This design was run with modified .lib files in place of the original ASAP7 PDK's. Gate delays, capacitances and power were changed (see the excerpt below), so these are not the results of the original ASAP7. The PDK's .lef, .gds and wire RC files are unchanged.

==> src/rtl/id_ex_if.sv <==
// ----------------------------------------------------------------------------
// id_ex_if: bundle for the ID/EX pipeline register boundary.
//
// Groups the hazard-control inputs (Stall, Flush), the decode-stage fields
// going into the register (*_IN) and the registered fields going to the
// execute stage (*_OUT). Clock and reset are not part of the bundle.
//
// Modports:
//   master - decode stage / hazard unit side: drives Stall, Flush and *_IN,
//            observes *_OUT.
//   slave  - the id_ex register itself: receives Stall, Flush and *_IN,
//            drives *_OUT.
// ----------------------------------------------------------------------------
interface id_ex_if #(
    parameter int unsigned DATA_W = 32,
    parameter int unsigned REG_W  = 5,
    parameter int unsigned WB_W   = 2,
    parameter int unsigned MEM_W  = 3,
    parameter int unsigned EX_W   = 4
) ();

    // Hazard-unit control
    logic              Stall;
    logic              Flush;

    // Decode-stage fields
    logic [DATA_W-1:0] PC_IN;
    logic [DATA_W-1:0] RD1_IN;
    logic [DATA_W-1:0] RD2_IN;
    logic [DATA_W-1:0] IR_LO_EX_IN;
    logic [REG_W-1:0]  WR1_IN;
    logic [REG_W-1:0]  WR2_IN;
    logic [WB_W-1:0]   WB_IN;
    logic [MEM_W-1:0]  MEM_IN;
    logic [EX_W-1:0]   EX_IN;

    // Registered fields presented to the execute stage
    logic [DATA_W-1:0] PC_OUT;
    logic [DATA_W-1:0] RD1_OUT;
    logic [DATA_W-1:0] RD2_OUT;
    logic [DATA_W-1:0] IR_LO_EX_OUT;
    logic [REG_W-1:0]  WR1_OUT;
    logic [REG_W-1:0]  WR2_OUT;
    logic [WB_W-1:0]   WB_OUT;
    logic [MEM_W-1:0]  MEM_OUT;
    logic [EX_W-1:0]   EX_OUT;

    modport master (
        output Stall, Flush,
        output PC_IN, RD1_IN, RD2_IN, IR_LO_EX_IN,
        output WR1_IN, WR2_IN, WB_IN, MEM_IN, EX_IN,
        input  PC_OUT, RD1_OUT, RD2_OUT, IR_LO_EX_OUT,
        input  WR1_OUT, WR2_OUT, WB_OUT, MEM_OUT, EX_OUT
    );

    modport slave (
        input  Stall, Flush,
        input  PC_IN, RD1_IN, RD2_IN, IR_LO_EX_IN,
        input  WR1_IN, WR2_IN, WB_IN, MEM_IN, EX_IN,
        output PC_OUT, RD1_OUT, RD2_OUT, IR_LO_EX_OUT,
        output WR1_OUT, WR2_OUT, WB_OUT, MEM_OUT, EX_OUT
    );

endinterface

==> src/rtl/id_ex.sv <==
// ----------------------------------------------------------------------------
// id_ex: ID/EX pipeline register of the 5-stage MIPS pipeline.
//
// Captures the decode-stage values on the rising edge of Clk and presents
// them to the execute stage: PC+4, both register-file read values, the
// sign-extended immediate, the rt/rd destination candidates and the
// WB/MEM/EX control groups. All fields are opaque; nothing is decoded here.
//
// Ports:
//   Clk  - clock, all state changes on the rising edge
//   Rst  - synchronous active-high reset, clears every field
//   bus  - id_ex_if.slave: Stall/Flush hazard controls, *_IN fields in,
//          *_OUT fields out (driven straight from flops)
//
// Per-edge priority: Rst > Flush > Stall > load. Flush writes an all-zero
// bubble, which the later stages treat as a NOP because no control bit is
// set. Stall simply holds the current contents.
// ----------------------------------------------------------------------------
module id_ex #(
    parameter int unsigned DATA_W = 32,
    parameter int unsigned REG_W  = 5,
    parameter int unsigned WB_W   = 2,
    parameter int unsigned MEM_W  = 3,
    parameter int unsigned EX_W   = 4
) (
    input  logic    Clk,
    input  logic    Rst,
    id_ex_if.slave  bus
);

    logic [DATA_W-1:0] pc_q;
    logic [DATA_W-1:0] rd1_q;
    logic [DATA_W-1:0] rd2_q;
    logic [DATA_W-1:0] ir_lo_ex_q;
    logic [REG_W-1:0]  wr1_q;
    logic [REG_W-1:0]  wr2_q;
    logic [WB_W-1:0]   wb_q;
    logic [MEM_W-1:0]  mem_q;
    logic [EX_W-1:0]   ex_q;

    // Reset and flush share the clear path; reset still wins because it is
    // tested first, and both dominate stall so a bubble lands even while the
    // hazard unit is holding the front of the pipe.
    always_ff @(posedge Clk) begin
        if (Rst || bus.Flush) begin
            pc_q       <= '0;
            rd1_q      <= '0;
            rd2_q      <= '0;
            ir_lo_ex_q <= '0;
            wr1_q      <= '0;
            wr2_q      <= '0;
            wb_q       <= '0;
            mem_q      <= '0;
            ex_q       <= '0;
        end else if (!bus.Stall) begin
            pc_q       <= bus.PC_IN;
            rd1_q      <= bus.RD1_IN;
            rd2_q      <= bus.RD2_IN;
            ir_lo_ex_q <= bus.IR_LO_EX_IN;
            wr1_q      <= bus.WR1_IN;
            wr2_q      <= bus.WR2_IN;
            wb_q       <= bus.WB_IN;
            mem_q      <= bus.MEM_IN;
            ex_q       <= bus.EX_IN;
        end
    end

    // Outputs come straight off the flops: no input reaches an output
    // within the same cycle.
    assign bus.PC_OUT       = pc_q;
    assign bus.RD1_OUT      = rd1_q;
    assign bus.RD2_OUT      = rd2_q;
    assign bus.IR_LO_EX_OUT = ir_lo_ex_q;
    assign bus.WR1_OUT      = wr1_q;
    assign bus.WR2_OUT      = wr2_q;
    assign bus.WB_OUT       = wb_q;
    assign bus.MEM_OUT      = mem_q;
    assign bus.EX_OUT       = ex_q;

endmodule

==> src/flat_wrapper.sv <==
// flat-port wrapper written by rule: the top's interface ports become plain ports
module id_ex_flat 
#(
    parameter int unsigned DATA_W = 32,
    parameter int unsigned REG_W  = 5,
    parameter int unsigned WB_W   = 2,
    parameter int unsigned MEM_W  = 3,
    parameter int unsigned EX_W   = 4
)
  (Clk, Rst, bus_Stall, bus_Flush, bus_PC_IN, bus_RD1_IN, bus_RD2_IN, bus_IR_LO_EX_IN, bus_WR1_IN, bus_WR2_IN, bus_WB_IN, bus_MEM_IN, bus_EX_IN, bus_PC_OUT, bus_RD1_OUT, bus_RD2_OUT, bus_IR_LO_EX_OUT, bus_WR1_OUT, bus_WR2_OUT, bus_WB_OUT, bus_MEM_OUT, bus_EX_OUT);
  id_ex_if #(.DATA_W(DATA_W), .REG_W(REG_W), .WB_W(WB_W), .MEM_W(MEM_W), .EX_W(EX_W)) bus_i ();
  input  logic Clk;
  input  logic Rst;
  input wire logic [$bits(bus_i.Stall)-1:0] bus_Stall;
  input wire logic [$bits(bus_i.Flush)-1:0] bus_Flush;
  input wire logic [$bits(bus_i.PC_IN)-1:0] bus_PC_IN;
  input wire logic [$bits(bus_i.RD1_IN)-1:0] bus_RD1_IN;
  input wire logic [$bits(bus_i.RD2_IN)-1:0] bus_RD2_IN;
  input wire logic [$bits(bus_i.IR_LO_EX_IN)-1:0] bus_IR_LO_EX_IN;
  input wire logic [$bits(bus_i.WR1_IN)-1:0] bus_WR1_IN;
  input wire logic [$bits(bus_i.WR2_IN)-1:0] bus_WR2_IN;
  input wire logic [$bits(bus_i.WB_IN)-1:0] bus_WB_IN;
  input wire logic [$bits(bus_i.MEM_IN)-1:0] bus_MEM_IN;
  input wire logic [$bits(bus_i.EX_IN)-1:0] bus_EX_IN;
  output wire logic [$bits(bus_i.PC_OUT)-1:0] bus_PC_OUT;
  output wire logic [$bits(bus_i.RD1_OUT)-1:0] bus_RD1_OUT;
  output wire logic [$bits(bus_i.RD2_OUT)-1:0] bus_RD2_OUT;
  output wire logic [$bits(bus_i.IR_LO_EX_OUT)-1:0] bus_IR_LO_EX_OUT;
  output wire logic [$bits(bus_i.WR1_OUT)-1:0] bus_WR1_OUT;
  output wire logic [$bits(bus_i.WR2_OUT)-1:0] bus_WR2_OUT;
  output wire logic [$bits(bus_i.WB_OUT)-1:0] bus_WB_OUT;
  output wire logic [$bits(bus_i.MEM_OUT)-1:0] bus_MEM_OUT;
  output wire logic [$bits(bus_i.EX_OUT)-1:0] bus_EX_OUT;
  assign bus_i.Stall = bus_Stall;
  assign bus_i.Flush = bus_Flush;
  assign bus_i.PC_IN = bus_PC_IN;
  assign bus_i.RD1_IN = bus_RD1_IN;
  assign bus_i.RD2_IN = bus_RD2_IN;
  assign bus_i.IR_LO_EX_IN = bus_IR_LO_EX_IN;
  assign bus_i.WR1_IN = bus_WR1_IN;
  assign bus_i.WR2_IN = bus_WR2_IN;
  assign bus_i.WB_IN = bus_WB_IN;
  assign bus_i.MEM_IN = bus_MEM_IN;
  assign bus_i.EX_IN = bus_EX_IN;
  assign bus_PC_OUT = bus_i.PC_OUT;
  assign bus_RD1_OUT = bus_i.RD1_OUT;
  assign bus_RD2_OUT = bus_i.RD2_OUT;
  assign bus_IR_LO_EX_OUT = bus_i.IR_LO_EX_OUT;
  assign bus_WR1_OUT = bus_i.WR1_OUT;
  assign bus_WR2_OUT = bus_i.WR2_OUT;
  assign bus_WB_OUT = bus_i.WB_OUT;
  assign bus_MEM_OUT = bus_i.MEM_OUT;
  assign bus_EX_OUT = bus_i.EX_OUT;
  id_ex #(.DATA_W(DATA_W), .REG_W(REG_W), .WB_W(WB_W), .MEM_W(MEM_W), .EX_W(EX_W)) u_core (.Clk(Clk), .Rst(Rst), .bus(bus_i));
endmodule
==> config.mk <==
export PLATFORM = asap7
export DESIGN_NAME = id_ex_flat
export DESIGN_NICKNAME = d
export VERILOG_FILES = /design/src/rtl/id_ex_if.sv /design/src/rtl/id_ex.sv /design/src/flat_wrapper.sv
export SDC_FILE = /design/constraint.sdc
export NUM_CORES = 1
export LEC_CHECK = 0
export BC_NLDM_LIB_FILES = /design/modified/asap7sc7p5t_AO_RVT_FF_nldm_211120.lib /design/modified/asap7sc7p5t_INVBUF_RVT_FF_nldm_220122.lib /design/modified/asap7sc7p5t_OA_RVT_FF_nldm_211120.lib /design/modified/asap7sc7p5t_SIMPLE_RVT_FF_nldm_211120.lib /design/modified/asap7sc7p5t_SEQ_RVT_FF_nldm_220123.lib
export BUFFER_PORTS_ARGS = -buffer_cell BUFx4_ASAP7_75t_R
export CAP_MARGIN = 20
export CORE_UTILIZATION = 52
export CORNER = BC
export CTS_CLUSTER_SIZE = 28
export DETAILED_ROUTE_END_ITERATION = 6
export GPL_TIMING_DRIVEN = 0
export PLACE_DENSITY = 0.92
export SLEW_MARGIN = 20
export SYNTH_ARGS = -nofsm -noshare
export SYNTH_HDL_FRONTEND = slang
export SYNTH_SLANG_ARGS = --single-unit
==> constraint.sdc <==
# times in ps, capacitances in fF
create_clock -name Clk -period 130 [get_ports Clk]
set_input_delay 13 -clock Clk [delete_from_list [all_inputs] [get_ports Clk]]
set_output_delay 13 -clock Clk [all_outputs]
set_load 5 [all_outputs]
==> asap7_excerpts/config.mk <==
# Some lines of asap7/config.mk
# The design's config.mk overrides what is set with ?=.
export DONT_USE_CELLS          = *x1p*_ASAP7* *xp*_ASAP7*
export DONT_USE_CELLS          += SDF* ICG*
export IO_PLACER_H             ?= M4
export IO_PLACER_V             ?= M5
export MIN_ROUTING_LAYER       ?= M2
export MIN_CLK_ROUTING_LAYER   ?= M4
export MAX_ROUTING_LAYER       ?= M7
==> asap7_excerpts/tech.lef <==
# Some lines of asap7/lef/asap7_tech_1x_201209.lef
LAYER M1
  TYPE ROUTING ;
  DIRECTION VERTICAL ;
  PITCH 0.036 ;
  WIDTH 0.018 ;
END M1
LAYER M2
  TYPE ROUTING ;
  DIRECTION HORIZONTAL ;
  WIDTH 0.018 ;
  PITCH 0.045 0.036 ;
END M2
LAYER M3
  TYPE ROUTING ;
  DIRECTION VERTICAL ;
  PITCH 0.036 ;
  WIDTH 0.018 ;
END M3
LAYER M4
  TYPE ROUTING ;
  DIRECTION HORIZONTAL ;
  PITCH 0.048 ;
  WIDTH 0.024 ;
END M4
LAYER M5
  TYPE ROUTING ;
  DIRECTION VERTICAL ;
  PITCH 0.048 ;
  WIDTH 0.024 ;
END M5
LAYER M6
  TYPE ROUTING ;
  DIRECTION HORIZONTAL ;
  PITCH 0.064 ;
  WIDTH 0.032 ;
END M6
LAYER M7
  TYPE ROUTING ;
  DIRECTION VERTICAL ;
  PITCH 0.064 ;
  WIDTH 0.032 ;
  TYPE ROUTING ;
  DIRECTION VERTICAL ;
END M7
# Some lines of asap7/lef/asap7sc7p5t_28_R_1x_220121a.lef
SITE asap7sc7p5t
  CLASS CORE ;
  SIZE 0.054 BY 0.270 ;
END asap7sc7p5t
==> asap7_excerpts/setRC.tcl <==
# Some lines of asap7/setRC.tcl
# Resistance in kohm and capacitance in fF, per um of wire. Final timing uses extracted values instead.
set_layer_rc -layer M2 -resistance 4.62311E-02 -capacitance 1.84542E-01
set_layer_rc -layer M3 -resistance 3.63251E-02 -capacitance 1.53955E-01
set_layer_rc -layer M4 -resistance 2.03083E-02 -capacitance 1.89434E-01
set_layer_rc -layer M5 -resistance 1.93005E-02 -capacitance 1.71593E-01
set_layer_rc -layer M6 -resistance 1.18619E-02 -capacitance 1.76146E-01
set_layer_rc -layer M7 -resistance 1.25311E-02 -capacitance 1.47030E-01
set_wire_rc -signal -resistance 3.23151E-02 -capacitance 1.73323E-01
set_wire_rc -clock -resistance 5.13971E-02 -capacitance 1.44549E-01
==> asap7_excerpts/modified/cells.lib <==
/* modified .lib: these are not the original PDK's values */
/* An excerpt, not the whole library; the values are the modified ones that the flow read. Cells:
   for some kinds of gate, the type with the most instances after synthesis (run 1). Some cells of
   the worst setup path after layout (run 1) are included. Delay tables are given for some arcs of
   that path, cut to the rows and columns near its slews and loads. The other tables are samples,
   cut to their first index points. All files have the units and conditions of the first. Other
   cells, attributes and tables are omitted. */
/* /design/modified/asap7sc7p5t_INVBUF_RVT_FF_nldm_220122.lib (modified) */
library (asap7sc7p5t_INVBUF_RVT_FF_nldm_211120) {
  delay_model : table_lookup;
  capacitive_load_unit (1,ff);
  leakage_power_unit : "1pW";
  time_unit : "1ps";
  voltage_unit : "1V";
  input_threshold_pct_fall : 50;
  input_threshold_pct_rise : 50;
  nom_voltage : 0.77;
  output_threshold_pct_fall : 50;
  output_threshold_pct_rise : 50;
  slew_lower_threshold_pct_fall : 10;
  slew_lower_threshold_pct_rise : 10;
  slew_upper_threshold_pct_fall : 90;
  slew_upper_threshold_pct_rise : 90;
  lu_table_template (delay_template_7x7_x1) {
    variable_1 : input_net_transition;
    variable_2 : total_output_net_capacitance;
  }
  cell (BUFx2_ASAP7_75t_R) {
    area : 0.0729;
    leakage_power () {
      value : 40.0102;
    }
    pin (Y) {
      direction : output;
      function : "A";
    }
    pin (A) {
      direction : input;
      capacitance : 0.657828;
    }
  }
  cell (BUFx4_ASAP7_75t_R) {
    area : 0.10206;
    pin (Y) {
      direction : output;
      function : "A";
      timing () {
        related_pin : "A";
        timing_sense : positive_unate;
        timing_type : combinational;
        cell_fall (delay_template_7x7_x1) {
          index_1 ("5, 10");
          index_2 ("2.88, 5.76, 11.52");
          values ( \
            "10.6105, 12.0469, 14.4318", \
            "11.4536, 12.9164, 15.3099" \
          );
        }
      }
    }
    pin (A) {
      direction : input;
      capacitance : 0.663441;
    }
  }
  cell (INVx1_ASAP7_75t_R) {
    area : 0.04374;
    leakage_power () {
      value : 17.2866;
    }
    pin (Y) {
      direction : output;
      function : "!A";
      timing () {
        related_pin : "A";
        timing_sense : negative_unate;
        timing_type : combinational;
        cell_fall (delay_template_7x7_x1) {
          index_1 ("5, 10");
          index_2 ("0.72, 1.44, 2.88, 5.76");
          values ( \
            "2.39372, 3.25318, 4.96197, 8.36359", \
            "3.01432, 4.04772, 5.79855, 9.16705" \
          );
        }
      }
    }
    pin (A) {
      direction : input;
      capacitance : 0.758925;
    }
  }
}
/* /design/modified/asap7sc7p5t_OA_RVT_FF_nldm_211120.lib (modified) */
library (asap7sc7p5t_OA_RVT_FF_nldm_211120) {
  lu_table_template (delay_template_7x7_x1) {
    variable_1 : input_net_transition;
    variable_2 : total_output_net_capacitance;
  }
  power_lut_template (power_template_7x7_x1) {
    variable_1 : input_transition_time;
    variable_2 : total_output_net_capacitance;
  }
  cell (OA211x2_ASAP7_75t_R) {
    area : 0.11664;
    leakage_power () {
      value : 39.5532;
    }
    pin (Y) {
      direction : output;
      function : "(A1 * B * C) + (A2 * B * C)";
      timing () {
        related_pin : "A1";
        timing_sense : positive_unate;
        timing_type : combinational;
        cell_rise (delay_template_7x7_x1) {
          index_1 ("5, 10");
          index_2 ("1.44, 2.88");
          values ( \
            "16.068, 18.4621", \
            "17.2463, 19.561" \
          );
        }
      }
      internal_power () {
        related_pin : "C";
        when : "(!A1 * A2 * B)";
        rise_power (power_template_7x7_x1) {
          index_1 ("5, 10, 20");
          index_2 ("1.44, 2.88");
          values ( \
            "0.227359, 0.233302", \
            "0.22525, 0.230993", \
            "0.222633, 0.227485" \
          );
        }
      }
    }
    pin (A1) {
      direction : input;
      capacitance : 0.530343;
    }
    pin (A2) {
      direction : input;
      capacitance : 0.559011;
    }
    pin (B) {
      direction : input;
      capacitance : 0.428277;
    }
    pin (C) {
      direction : input;
      capacitance : 0.438316;
    }
  }
}
/* /design/modified/asap7sc7p5t_SIMPLE_RVT_FF_nldm_211120.lib (modified) */
library (asap7sc7p5t_SIMPLE_RVT_FF_nldm_250407) {
  lu_table_template (delay_template_7x7) {
    variable_1 : input_net_transition;
    variable_2 : total_output_net_capacitance;
  }
  power_lut_template (power_template_7x7) {
    variable_1 : input_transition_time;
    variable_2 : total_output_net_capacitance;
  }
  cell (AND2x2_ASAP7_75t_R) {
    area : 0.08748;
    cell_leakage_power : 47.5225;
    leakage_power () {
      value : 47.5225;
    }
    pin (Y) {
      direction : output;
      function : "(A * B)";
      timing () {
        related_pin : "A";
        timing_sense : positive_unate;
        timing_type : combinational;
        cell_rise (delay_template_7x7) {
          index_1 ("5, 10");
          index_2 ("1.44, 2.88, 5.76");
          values ( \
            "10.1153, 11.8473, 14.8351", \
            "10.7904, 12.5208, 15.5046" \
          );
        }
      }
    }
    pin (A) {
      direction : input;
      capacitance : 0.588148;
    }
    pin (B) {
      direction : input;
      capacitance : 0.600091;
    }
  }
  cell (NOR2x1_ASAP7_75t_R) {
    area : 0.08748;
    cell_leakage_power : 25.6888;
    leakage_power () {
      value : 25.6888;
    }
    pin (Y) {
      direction : output;
      function : "(!A * !B)";
      timing () {
        related_pin : "A";
        timing_sense : negative_unate;
        timing_type : combinational;
        cell_rise (delay_template_7x7) {
          index_1 ("5, 10, 20");
          index_2 ("0.72, 1.44, 2.88");
          values ( \
            "4.1873, 5.35312, 7.6333", \
            "4.93943, 6.14246, 8.43404", \
            "5.90842, 7.34275, 9.88908" \
          );
        }
      }
    }
    pin (A) {
      direction : input;
      capacitance : 1.26375;
    }
    pin (B) {
      direction : input;
      capacitance : 1.28086;
    }
  }
  cell (OR2x2_ASAP7_75t_R) {
    area : 0.08748;
    cell_leakage_power : 66.2154;
    leakage_power () {
      value : 66.2154;
    }
    pin (Y) {
      direction : output;
      function : "(A) + (B)";
      timing () {
        related_pin : "A";
        timing_sense : positive_unate;
        timing_type : combinational;
        cell_rise (delay_template_7x7) {
          index_1 ("5, 10");
          index_2 ("1.44, 2.88");
          values ( \
            "9.42724, 10.9817", \
            "10.4573, 12.0078" \
          );
        }
      }
      internal_power () {
        related_pin : "B";
        rise_power (power_template_7x7) {
          index_1 ("5, 10, 20");
          index_2 ("1.44, 2.88, 5.76");
          values ( \
            "0.557877, 0.585266, 0.610306", \
            "0.541838, 0.567832, 0.594529", \
            "0.521098, 0.538564, 0.562347" \
          );
        }
      }
    }
    pin (A) {
      direction : input;
      capacitance : 0.585601;
    }
    pin (B) {
      direction : input;
      capacitance : 0.583483;
    }
  }
}
/* /design/modified/asap7sc7p5t_SEQ_RVT_FF_nldm_220123.lib (modified) */
library (asap7sc7p5t_SEQ_RVT_FF_nldm_220123) {
  lu_table_template (delay_template_7x7) {
    variable_1 : input_net_transition;
    variable_2 : total_output_net_capacitance;
  }
  power_lut_template (passive_power_template_7x1) {
    variable_1 : input_transition_time;
  }
  cell (DFFHQNx1_ASAP7_75t_R) {
    area : 0.2916;
    leakage_power () {
      value : 55.7583;
    }
    pin (QN) {
      direction : output;
      function : "IQN";
      timing () {
        related_pin : "CLK";
        timing_sense : non_unate;
        timing_type : rising_edge;
        cell_rise (delay_template_7x7) {
          index_1 ("5, 10");
          index_2 ("0.72, 1.44");
          values ( \
            "20.928, 22.9934", \
            "21.9032, 23.944" \
          );
        }
      }
    }
    pin (CLK) {
      direction : input;
      capacitance : 0.558551;
      internal_power () {
        when : "(!D * !QN)";
        fall_power (passive_power_template_7x1) {
          index_1 ("5, 10");
          values ( \
            "0.861327, 0.854374" \
          );
        }
      }
    }
    pin (D) {
      direction : input;
      capacitance : 0.664844;
    }
    ff (IQN,IQNN) {
      clocked_on : "CLK";
      next_state : "!D";
    }
  }
}
The following results are with the modified .lib, not the original.
---- Yosys cells after proc, flatten, opt, wreduce, memory -nomap -nowiden ----
Cells that the tools add are included.
operators by class
  reductions and logical operators ........ 1
operators by type and width
  cell                number
  $logic_or A1 B1 Y1  1
storage, ports and cells
  bits in registers ....................... 147
  bits of input ports ..................... 151
  output and inout bits ................... 147
  word-level logic and storage cells ...... 10

---- Logic depth before layout (Yosys ltp) ----
Gate-level depths: netlist (run 1).
  depth in word-level cells ............... 1
  mapped depth ............................ 4
  gate-level depth less buffers ........... 3

---- Worst setup path after synthesis (run 1) ----
OpenSTA, ideal clock, no wires.
  path kind ............................... input port to flip-flop
  start ................................... input Rst
  end ..................................... register u_core.ir_lo_ex_q[0] (netlist: u_core.bus.IR_LO_EX_OUT[0])
  library setup time ...................... 5.3 ps
  data arrival time ....................... 60.3 ps
  data required time ...................... 124.7 ps
  setup slack ............................. 64.4 ps
  stages on the path ...................... 4
  path buffers ............................ 2
  path through ............................ NOR2x1 -> BUFx2 -> BUFx2 -> OA211x2
between the ends
  longest elaborated chain between the ends .. 1
RTL lines
  item                    line                RTL
  start: declaration      flat_wrapper.sv:13  input logic Rst;
  $logic_or A1 B1 Y1      id_ex.sv:45         if (Rst || bus.Flush) begin
  end signal: assignment  id_ex.sv:59         ir_lo_ex_q <= bus.IR_LO_EX_IN;
  end: declaration        id_ex.sv:34         logic [DATA_W-1:0] ir_lo_ex_q;
No other way between the ends.
A chain may end at the register's enable or synchronous reset.

---- Worst setup path after layout (run 1) ----
  start ................................... register u_core.rd1_q[31] (netlist: u_core.bus.RD1_OUT[31])
  end ..................................... output bus_RD1_OUT[31]
RTL lines
  item                      line                RTL
  start: declaration        id_ex.sv:32         logic [DATA_W-1:0] rd1_q;
  start signal: assignment  id_ex.sv:57         rd1_q <= bus.RD1_IN;
  end: declaration          flat_wrapper.sv:26  output wire logic [$bits(bus_i.RD1_OUT)-1:0] bus_RD1_OUT;
No word-level cell between the ends.

---- The excerpt's cells in the synthesized netlist (run 1) ----
instances and area
  library cell     number  total area (um^2)
  INVx1            148     6.474
  DFFHQNx1         147     42.865
  OA211x2          146     17.029
  OR2x2            146     12.772
  BUFx2            32      2.333
  AND2x2           2       0.175
  NOR2x1           1       0.087
  other types (4)  17      2.493
  total            639     84.229

---- Worst setup path after layout (run 1), arc by arc ----
Extracted parasitics: loads include the wires, and delays are computed at the effective capacitance, not at the whole load.
launch
  path kind ............................... flip-flop to output port
  clock arrival at the launching flip-flop .. 35.1 ps
arcs
  library cell  timing arc  edges       wire delay to the input (ps)  input transition (ps)  load capacitance (fF)  arc delay (ps)
  DFFHQNx1      CLK->QN     rise->rise  0.0                           8.3                    0.85                   21.9
  INVx1         A->Y        rise->fall  0.1                           8.2                    2.11                   4.4
  BUFx4         A->Y        fall->fall  0.4                           6.8                    5.54                   12.0
at the end point
  data arrival time ....................... 74.5 ps
  data required time ...................... 117.0 ps
  setup slack ............................. 42.5 ps

The following results are with the modified .lib, not the original.
==> results of run 1 <==
-- worst max-delay path, stage by stage (launching register included) --
cell,delay (ps)
DFFHQNx1,22
INVx1,4
BUFx4,12
-- worst max path at each step --
stage	cells after the start	slack [ps]	endpoint
6_report	2	43	bus_RD1_OUT[31]
5_1_grt	2	39	bus_RD1_OUT[31]
4_1_cts	2	43	bus_RD1_OUT[31]
3_5_place_dp	5	43	u_core.bus.RD1_OUT[29]
3_3_place_gp	5	44	u_core.bus.RD2_OUT[3]
2_1_floorplan	4	64	u_core.bus.IR_LO_EX_OUT[0]
-- power groups by stage --
| stage | clock network, mW | registers [mW] | logic [mW] |
|---|---|---|---|
| 2_1_floorplan | 0 | 2.19 | 0.467 |
| 3_3_place_gp | 0 | 2.19 | 0.845 |
| 3_5_place_dp | 0 | 2.20 | 0.850 |
| 4_1_cts | 1.99 | 2.16 | 0.853 |
| 5_1_grt | 2.05 | 2.16 | 0.876 |
| 6_report | 1.98 | 2.16 | 0.851 |
-- final cells by class --
| type | count | share of cell area, % |
|---|---|---|
| Sequential cell | 147 | 35.0 |
| Timing Repair Buffer | 298 | 24.8 |
| Multi-Input combinational cell | 296 | 24.6 |
| Inverter | 148 | 5.28 |
| Clock buffer | 24 | 3.94 |
| Buffer | 48 | 3.85 |
| Tap cell | 92 | 2.19 |
| Clock inverter | 6 | 0.392 |
-- synthesized netlist by cell type --
| library cell | instances | area (um2) |
|---|---|---|
| AND2x2 | 2 | 0.175 |
| OR2x2 | 146 | 12.8 |
| BUFx12f | 1 | 0.262 |
| OA21x2 | 1 | 0.102 |
| INVx1 | 148 | 6.47 |
| NOR2x1 | 1 | 0.0875 |
| BUFx2 | 32 | 2.33 |
| DFFHQNx1 | 147 | 42.9 |
| OA211x2 | 146 | 17.0 |
| BUFx6f | 14 | 2.04 |
| BUFx3 | 1 | 0.0875 |
-- kinds of logic after synthesis --
| group | share of synthesized area [%] |
|---|---|
| flops | 50.9 |
| buf+inv | 13.3 |
| compound gates | 20.3 |
| simple gates | 15.5 |
-- sequential cells by signal, indices dropped and copies added (netlist names) --
name / flops
u_core.bus.EX_OUT: 4
u_core.bus.IR_LO_EX_OUT: 32
u_core.bus.MEM_OUT: 3
u_core.bus.PC_OUT: 32
u_core.bus.RD1_OUT: 32
u_core.bus.RD2_OUT: 32
u_core.bus.WB_OUT: 2
u_core.bus.WR1_OUT: 5
u_core.bus.WR2_OUT: 5
-- layer usage --
layer | routed length [um] | vias to the layer above | track usage [%] | share of wire [%]
M1 | - | 2657 | - | -
M2 | 690 | 3296 | 24.4 | 32
M3 | 867 | 553 | 21.1 | 41
M4 | 406 | 156 | 9.08 | 19
M5 | 171 | 0 | 5.85 | 8.0
M6 | 0 | 0 | 0 | 0
M7 | 0 | - | 0 | 0
-- per-stage QoR --
stage	hold slack (ps)	utilization, %	cells	instance area (um2)
after floorplan	27.2	-	639	84.2
after global placement	34.2	74.4	1028	117
after detailed placement	34.2	74.4	1028	117
after CTS	1.44	77.7	1058	123
after global routing	3.78	77.8	1059	123
final	6.13	77.8	1059	123
==> reports/results.txt, run 1 <==
Status = finished, final reports clean
Tcrit/Tclk final = 67.3%
Startpoint Class = flop
Total negative slack = 0 ps
Vias = 6,662
Peak supply drop = 14.6 mV
Worst hold path endpoint = u_core.bus.IR_LO_EX_OUT[0]
Reg2reg path depth = 3
# diodes = 0
Crit path launch = u_core.bus.RD1_OUT[31]
Vias per cell = 6.29
Synth Register Bits = 147
Syn_area_per_cell = 0.132 um2
DRC = 0
ANT nets after route = 0
Post-Syn Nets = 790
Hold wc startpoint = bus_IR_LO_EX_IN[0]
Critical path type = flop to primary output
Htree depth = 4
Initial DRC count = 118
RSZ-0062 raised after global routing = no
Hold path cells = 3
Req. time, crit path = 117 ps
Die span in x = 14.7 um
Worst r2r dst = u_core.bus.WR2_OUT[2]
Largest net degree at the start of global routing = 17
Leading cell type in the layout, fill and taps excluded = BUFx4
CTS resizes = 0
Routed Wire Length = 2140 um
CORE AREA = 158 um2
Clk Latency, worst-skew pair = 33 ps
Commonest cells after routing, fill and taps aside = BUFx4 (298), INVx1 (148), DFFHQNx1 (147)
Worst slack, placed = 43.1 ps
Number of post-CTS setup repair buffers = 0
# fillers = 707
Net count reported at finish = 1,107
CTS tree = built
Reg2reg start = u_core.bus.WR2_OUT[2]
First-pass GRT wire length = 3270 um
Maxcap violations = 0
# hold bufs at CTS = 0
Seq pwr share = 43.3%
Share of layout cells above drive strength 1 = 69.4%
Slew Viols, Final = 0
CTS Buffer Depth = 2
Least-Margin Pin Slew = 29.2 ps
R2R setup slack = 78 ps
Period minus WS final = 87.5 ps
Final hold viol count = 0
Clk slew on worst S/H paths = 8 ps
Cell count after synthesis = 639
Root Driver = BUFx4
Clock Sinks = 147
Reg area = 42.9 um2
Ys Warns = 1
Clk pwr share = 39.7%
Critical Path Fanout Max = 2
Gr ovfl total = 0
Sw Share = 21.4%
Tot Pwr = 4.99 mW
Comb pwr share = 17.1%
Area growth, synth to finish = 45.6%
Crit end category = primary output
Fmax = 11.4 GHz
Mapped cell area = 84.2 um2
Effective utilization at floorplan = 53.4%
Worst slew margin = 90.9%
Pleak = 40.1 nW
Die area = 217 um2
Buffers on Ports = 297
Rows = 46
# IOs = 298
Cell Pwr Density = 40,700 nW/um2
Synth unique cells = 11
Setup ws final = 42.5 ps
Power Internal = 3.92 mW
Gpl congestion = 0.583
CTS Buf Count = 17
Vias in the first global route = 6,475
Area used by multi-input combinational logic = 30.2 um2
Total GRT Usage = 12.1%
Critical path arrival = 74 ps
Final Skew = 0 ps
DIE HEIGHT = 14.7 um
Sw Pwr = 1.07 mW
Seq/Total Area, Yosys = 50.9%
WL per Instance = 2.02 um
DP HPWL = 1700 um
DR pass1 iterations = 4
Worst hold path type = input pin to flop
Final Setup Violations = 0
Note: power is estimated with default switching activity, not from simulation.
==> run 2, diff against run 1 <==
- ABC_AREA: unset -> 1
- CORE_UTILIZATION: 52 -> 51
- PLACE_DENSITY: 0.92 -> 0.89
- clock period: 130 -> 90 ps (I/O delays scaled with it)
The following results are with the modified .lib, not the original.
==> run 2 against run 1 <==
Effect of this change:
- worst hold slack got worse by 5.1 ps
- critical path depth unchanged
- combinational power is 110% higher
- global-route usage grew 1.1 points
- utilization is 11 points higher
- sequential share of layout area is 9.7 points lower
- critical endpoint is now bus_WR2_OUT[4]
==> reports/results.txt, run 2 <==
Status = finished, final reports clean
Pleak = 53.9 nW (+35%)
Synth top cells by count = NAND2x1 (294), AOI21x1 (147), DFFHQNx1 (147), INVx1 (147), BUFx3 (28)
Synth unique cells = 12 (+1)
CORE AREA = 191 um2 (+21%)
Cell Pwr Density = 44,200 nW/um2 (+8.7%)
Mapped cell area = 99.0 um2 (+18%)
DP HPWL = 1740 um (+2.6%)
Final hold viol count = 0 (unchanged)
Clk Latency, worst-skew pair = 35 ps (about the same)
Fin area = 169 um2 (+38%)
Tot Pwr = 7.50 mW (+50%)
Commonest cells after routing, fill and taps aside = BUFx2 (451), BUFx4 (297), NAND2x1 (294)
Gr ovfl total = 0 (unchanged)
Peak supply drop = 20.7 mV (+42%)
RSZ-0062 raised after global routing = no
Least-Margin Pin Slew = 34.7 ps (+5.48 ps)
Crit end category = primary output
Initial DRC count = 104 (-12%)
Kind of cell adding the most delay to the critical path = flip-flops
# fillers = 571 (-19%)
Vias = 10,000 (+50%)
Maxcap violations = 0 (unchanged)
Largest net degree at the start of global routing = 17 (unchanged)
Synth top area share = 43.3% (-7.6 points)
Rows = 51 (+11%)
Reg2reg start = u_core.bus.WR2_OUT[4]
DIE HEIGHT = 15.9 um (+8.2%)
Worst hold path endpoint = u_core.bus.RD1_OUT[0]
CTS Buf Count = 17 (unchanged)
Post-Syn Nets = 938 (+19%)
CP Cell Sequence = INVx1, BUFx4
CP Buf/Inv Count = 2 (unchanged)
Synth Register Bits = 147 (unchanged)
Startpoint Class = flop
Routed Wire Length = 3560 um (+67%)
Share of layout cells above drive strength 1 = 52.9% (-17 points)
Die span in x = 15.9 um (+8.2%)
Die area = 254 um2 (+17%)
Area growth, synth to finish = 71.2%
Worst path slowest cell = DFFHQNx1
Most common cell in the synthesized netlist = NAND2x1
First-pass GRT wire length = 4190 um (+28%)
Worst slack, placed = 16.5 ps (-26.6 ps)
CTS Buffer Depth = 2 (unchanged)
Clock Sinks = 147 (unchanged)
CTS tree = built
Vias per cell = 6.03 (-4.2%)
Net count reported at finish = 1,699 (+53%)
Cell count after synthesis = 787 (+23%)
# diodes = 0 (unchanged)
Largest cells by area after synthesis = DFFHQNx1 (43%), NAND2x1 (26%), AOI21x1 (17%)
Worst slew margin = 89.2% (-1.7 points)
Main flop type after synthesis = DFFHQNx1
ANT nets after route = 0 (unchanged)
Total negative slack = 0 ps (unchanged)
CP max stage delay = 24 ps (+2 ps)
Reg2reg path depth = 4 (+1)
Area leader, netlist = DFFHQNx1
Critical path arrival = 78 ps (+4 ps)
DRC = 0 (unchanged)
Total GRT Usage = 13.2% (+1.1 points)
Leading cell type in the layout, fill and taps excluded = BUFx2
Fmax = 11.4 GHz
Slew Viols, Final = 0 (unchanged)
Final Skew = 0 ps (unchanged)
Period minus WS final = 87.5 ps
Seq/Total Area, Yosys = 43.3% (-7.6 points)
Setup ws final = 2.52 ps (-40.0 ps)
Final Util = 88.7% (+11 points)
Vias in the first global route = 8,673 (+34%)
DR pass1 iterations = 5 (+1)
Syn_area_per_cell = 0.126 um2 (-4.6%)
Hold path cells = 5 (+2)
CTS resizes = 0 (unchanged)
Gpl congestion = 0.565 (-3.0%)
Worst r2r dst = u_core.bus.WR2_OUT[4]
Root Driver = BUFx4
Cell area after placement = 132 um2 (+13%)
Req. time, crit path = 81 ps (-36 ps)
Final Setup Violations = 0 (unchanged)
# IOs = 298 (unchanged)
Tcrit/Tclk final = 97.2%
Htree depth = 4 (unchanged)
Critical Path Fanout Max = 2 (unchanged)
Hold wc startpoint = bus_RD1_IN[0]
Buffers on Ports = 296 (-0.34%)
Async set-reset flop share out of synthesis = 0% (unchanged)
Worst hold path type = input pin to flop
R2R setup slack = 36 ps (-42 ps)
Critical path type = flop to primary output
Clk slew on worst S/H paths = 10 ps (+2 ps)
Effective utilization at floorplan = 51.8% (-1.6 points)
WL per Instance = 2.14 um (+6.2%)
Ys Warns = 1 (unchanged)
[run 2: area by class of cell]
class | count | area (um2) | area share, %
multi-input cells | 442 | 43.0 | 25.3
clock inverters | 11 | 0.933 | 0.551
inverters | 149 | 6.56 | 3.87
flip-flops and latches | 147 | 42.9 | 25.3
clock buffers | 21 | 3.82 | 2.25
repair buffers | 742 | 62.7 | 37.0
well taps | 102 | 2.97 | 1.76
plain buffers | 49 | 6.62 | 3.91
[run 2: logic make-up (layout without fill, tap and decap cells)]
logic type | after synthesis | in the layout | share of synthesized area (%)
AND/OR/NAND/NOR | 295 | 295 | 26.1
AO/OA/AOI/OAI | 147 | 147 | 17.3
buffers and inverters | 198 | 972 | 13.3
flip-flops | 147 | 147 | 43.3
[run 2: stage by stage]
stage | cells | hold slack, ps
final | 1663 | 1.03
after global routing | 1663 | -0.318
after CTS | 1461 | -14.2
after detailed placement | 1185 | 22.1
after global placement | 1185 | 21.9
after floorplan | 787 | 12.0
[run 2: worst max-delay path by stage]
stage                                       end  slack, ps                         from  cells past startpoint
CTS                        bus_IR_LO_EX_OUT[17]          6  u_core.bus.IR_LO_EX_OUT[17]                      2
detailed placement        u_core.bus.PC_OUT[19]         16                          Rst                      6
floorplan           u_core.bus.IR_LO_EX_OUT[10]         33                    bus_Stall                      6
global route                     bus_WR2_OUT[4]        0.8        u_core.bus.WR2_OUT[4]                      2
global placement          u_core.bus.PC_OUT[22]         16                          Rst                      6
finish                           bus_WR2_OUT[4]          3        u_core.bus.WR2_OUT[4]                      2
[run 2: worst register-to-register path, stage delays in order (launching register included)]
cell and delay [ps]:
DFFHQNx1 23, INVx1 6, NAND2x1 7, AOI21x1 5, BUFx2 8
[run 2: repair_timing]
item	CTS	global route
hold buffers	244	202
setup endpoints to repair	0	0
endpoints found under the hold margin	147	69
setup buffers	0	0
[run 2: power breakdown]
part	total (mW)	switching [mW]	internal, mW
Sequential	3.07	0.0284	3.04
Combinational	1.81	0.806	1.00
Clock	2.61	1.16	1.46
[run 2: per-layer routing]
metal  share of wire (%)  up-vias  routed length, um  GRT usage [%]
M6                     0        0                  0              0
M7                     0        -                  0              0
M1                     -     3843                  -              -
M4                    13      183                470           7.05
M3                    53      817               1890           27.7
M5                   5.1        0                180           4.42
M2                    29     5182               1020           25.1
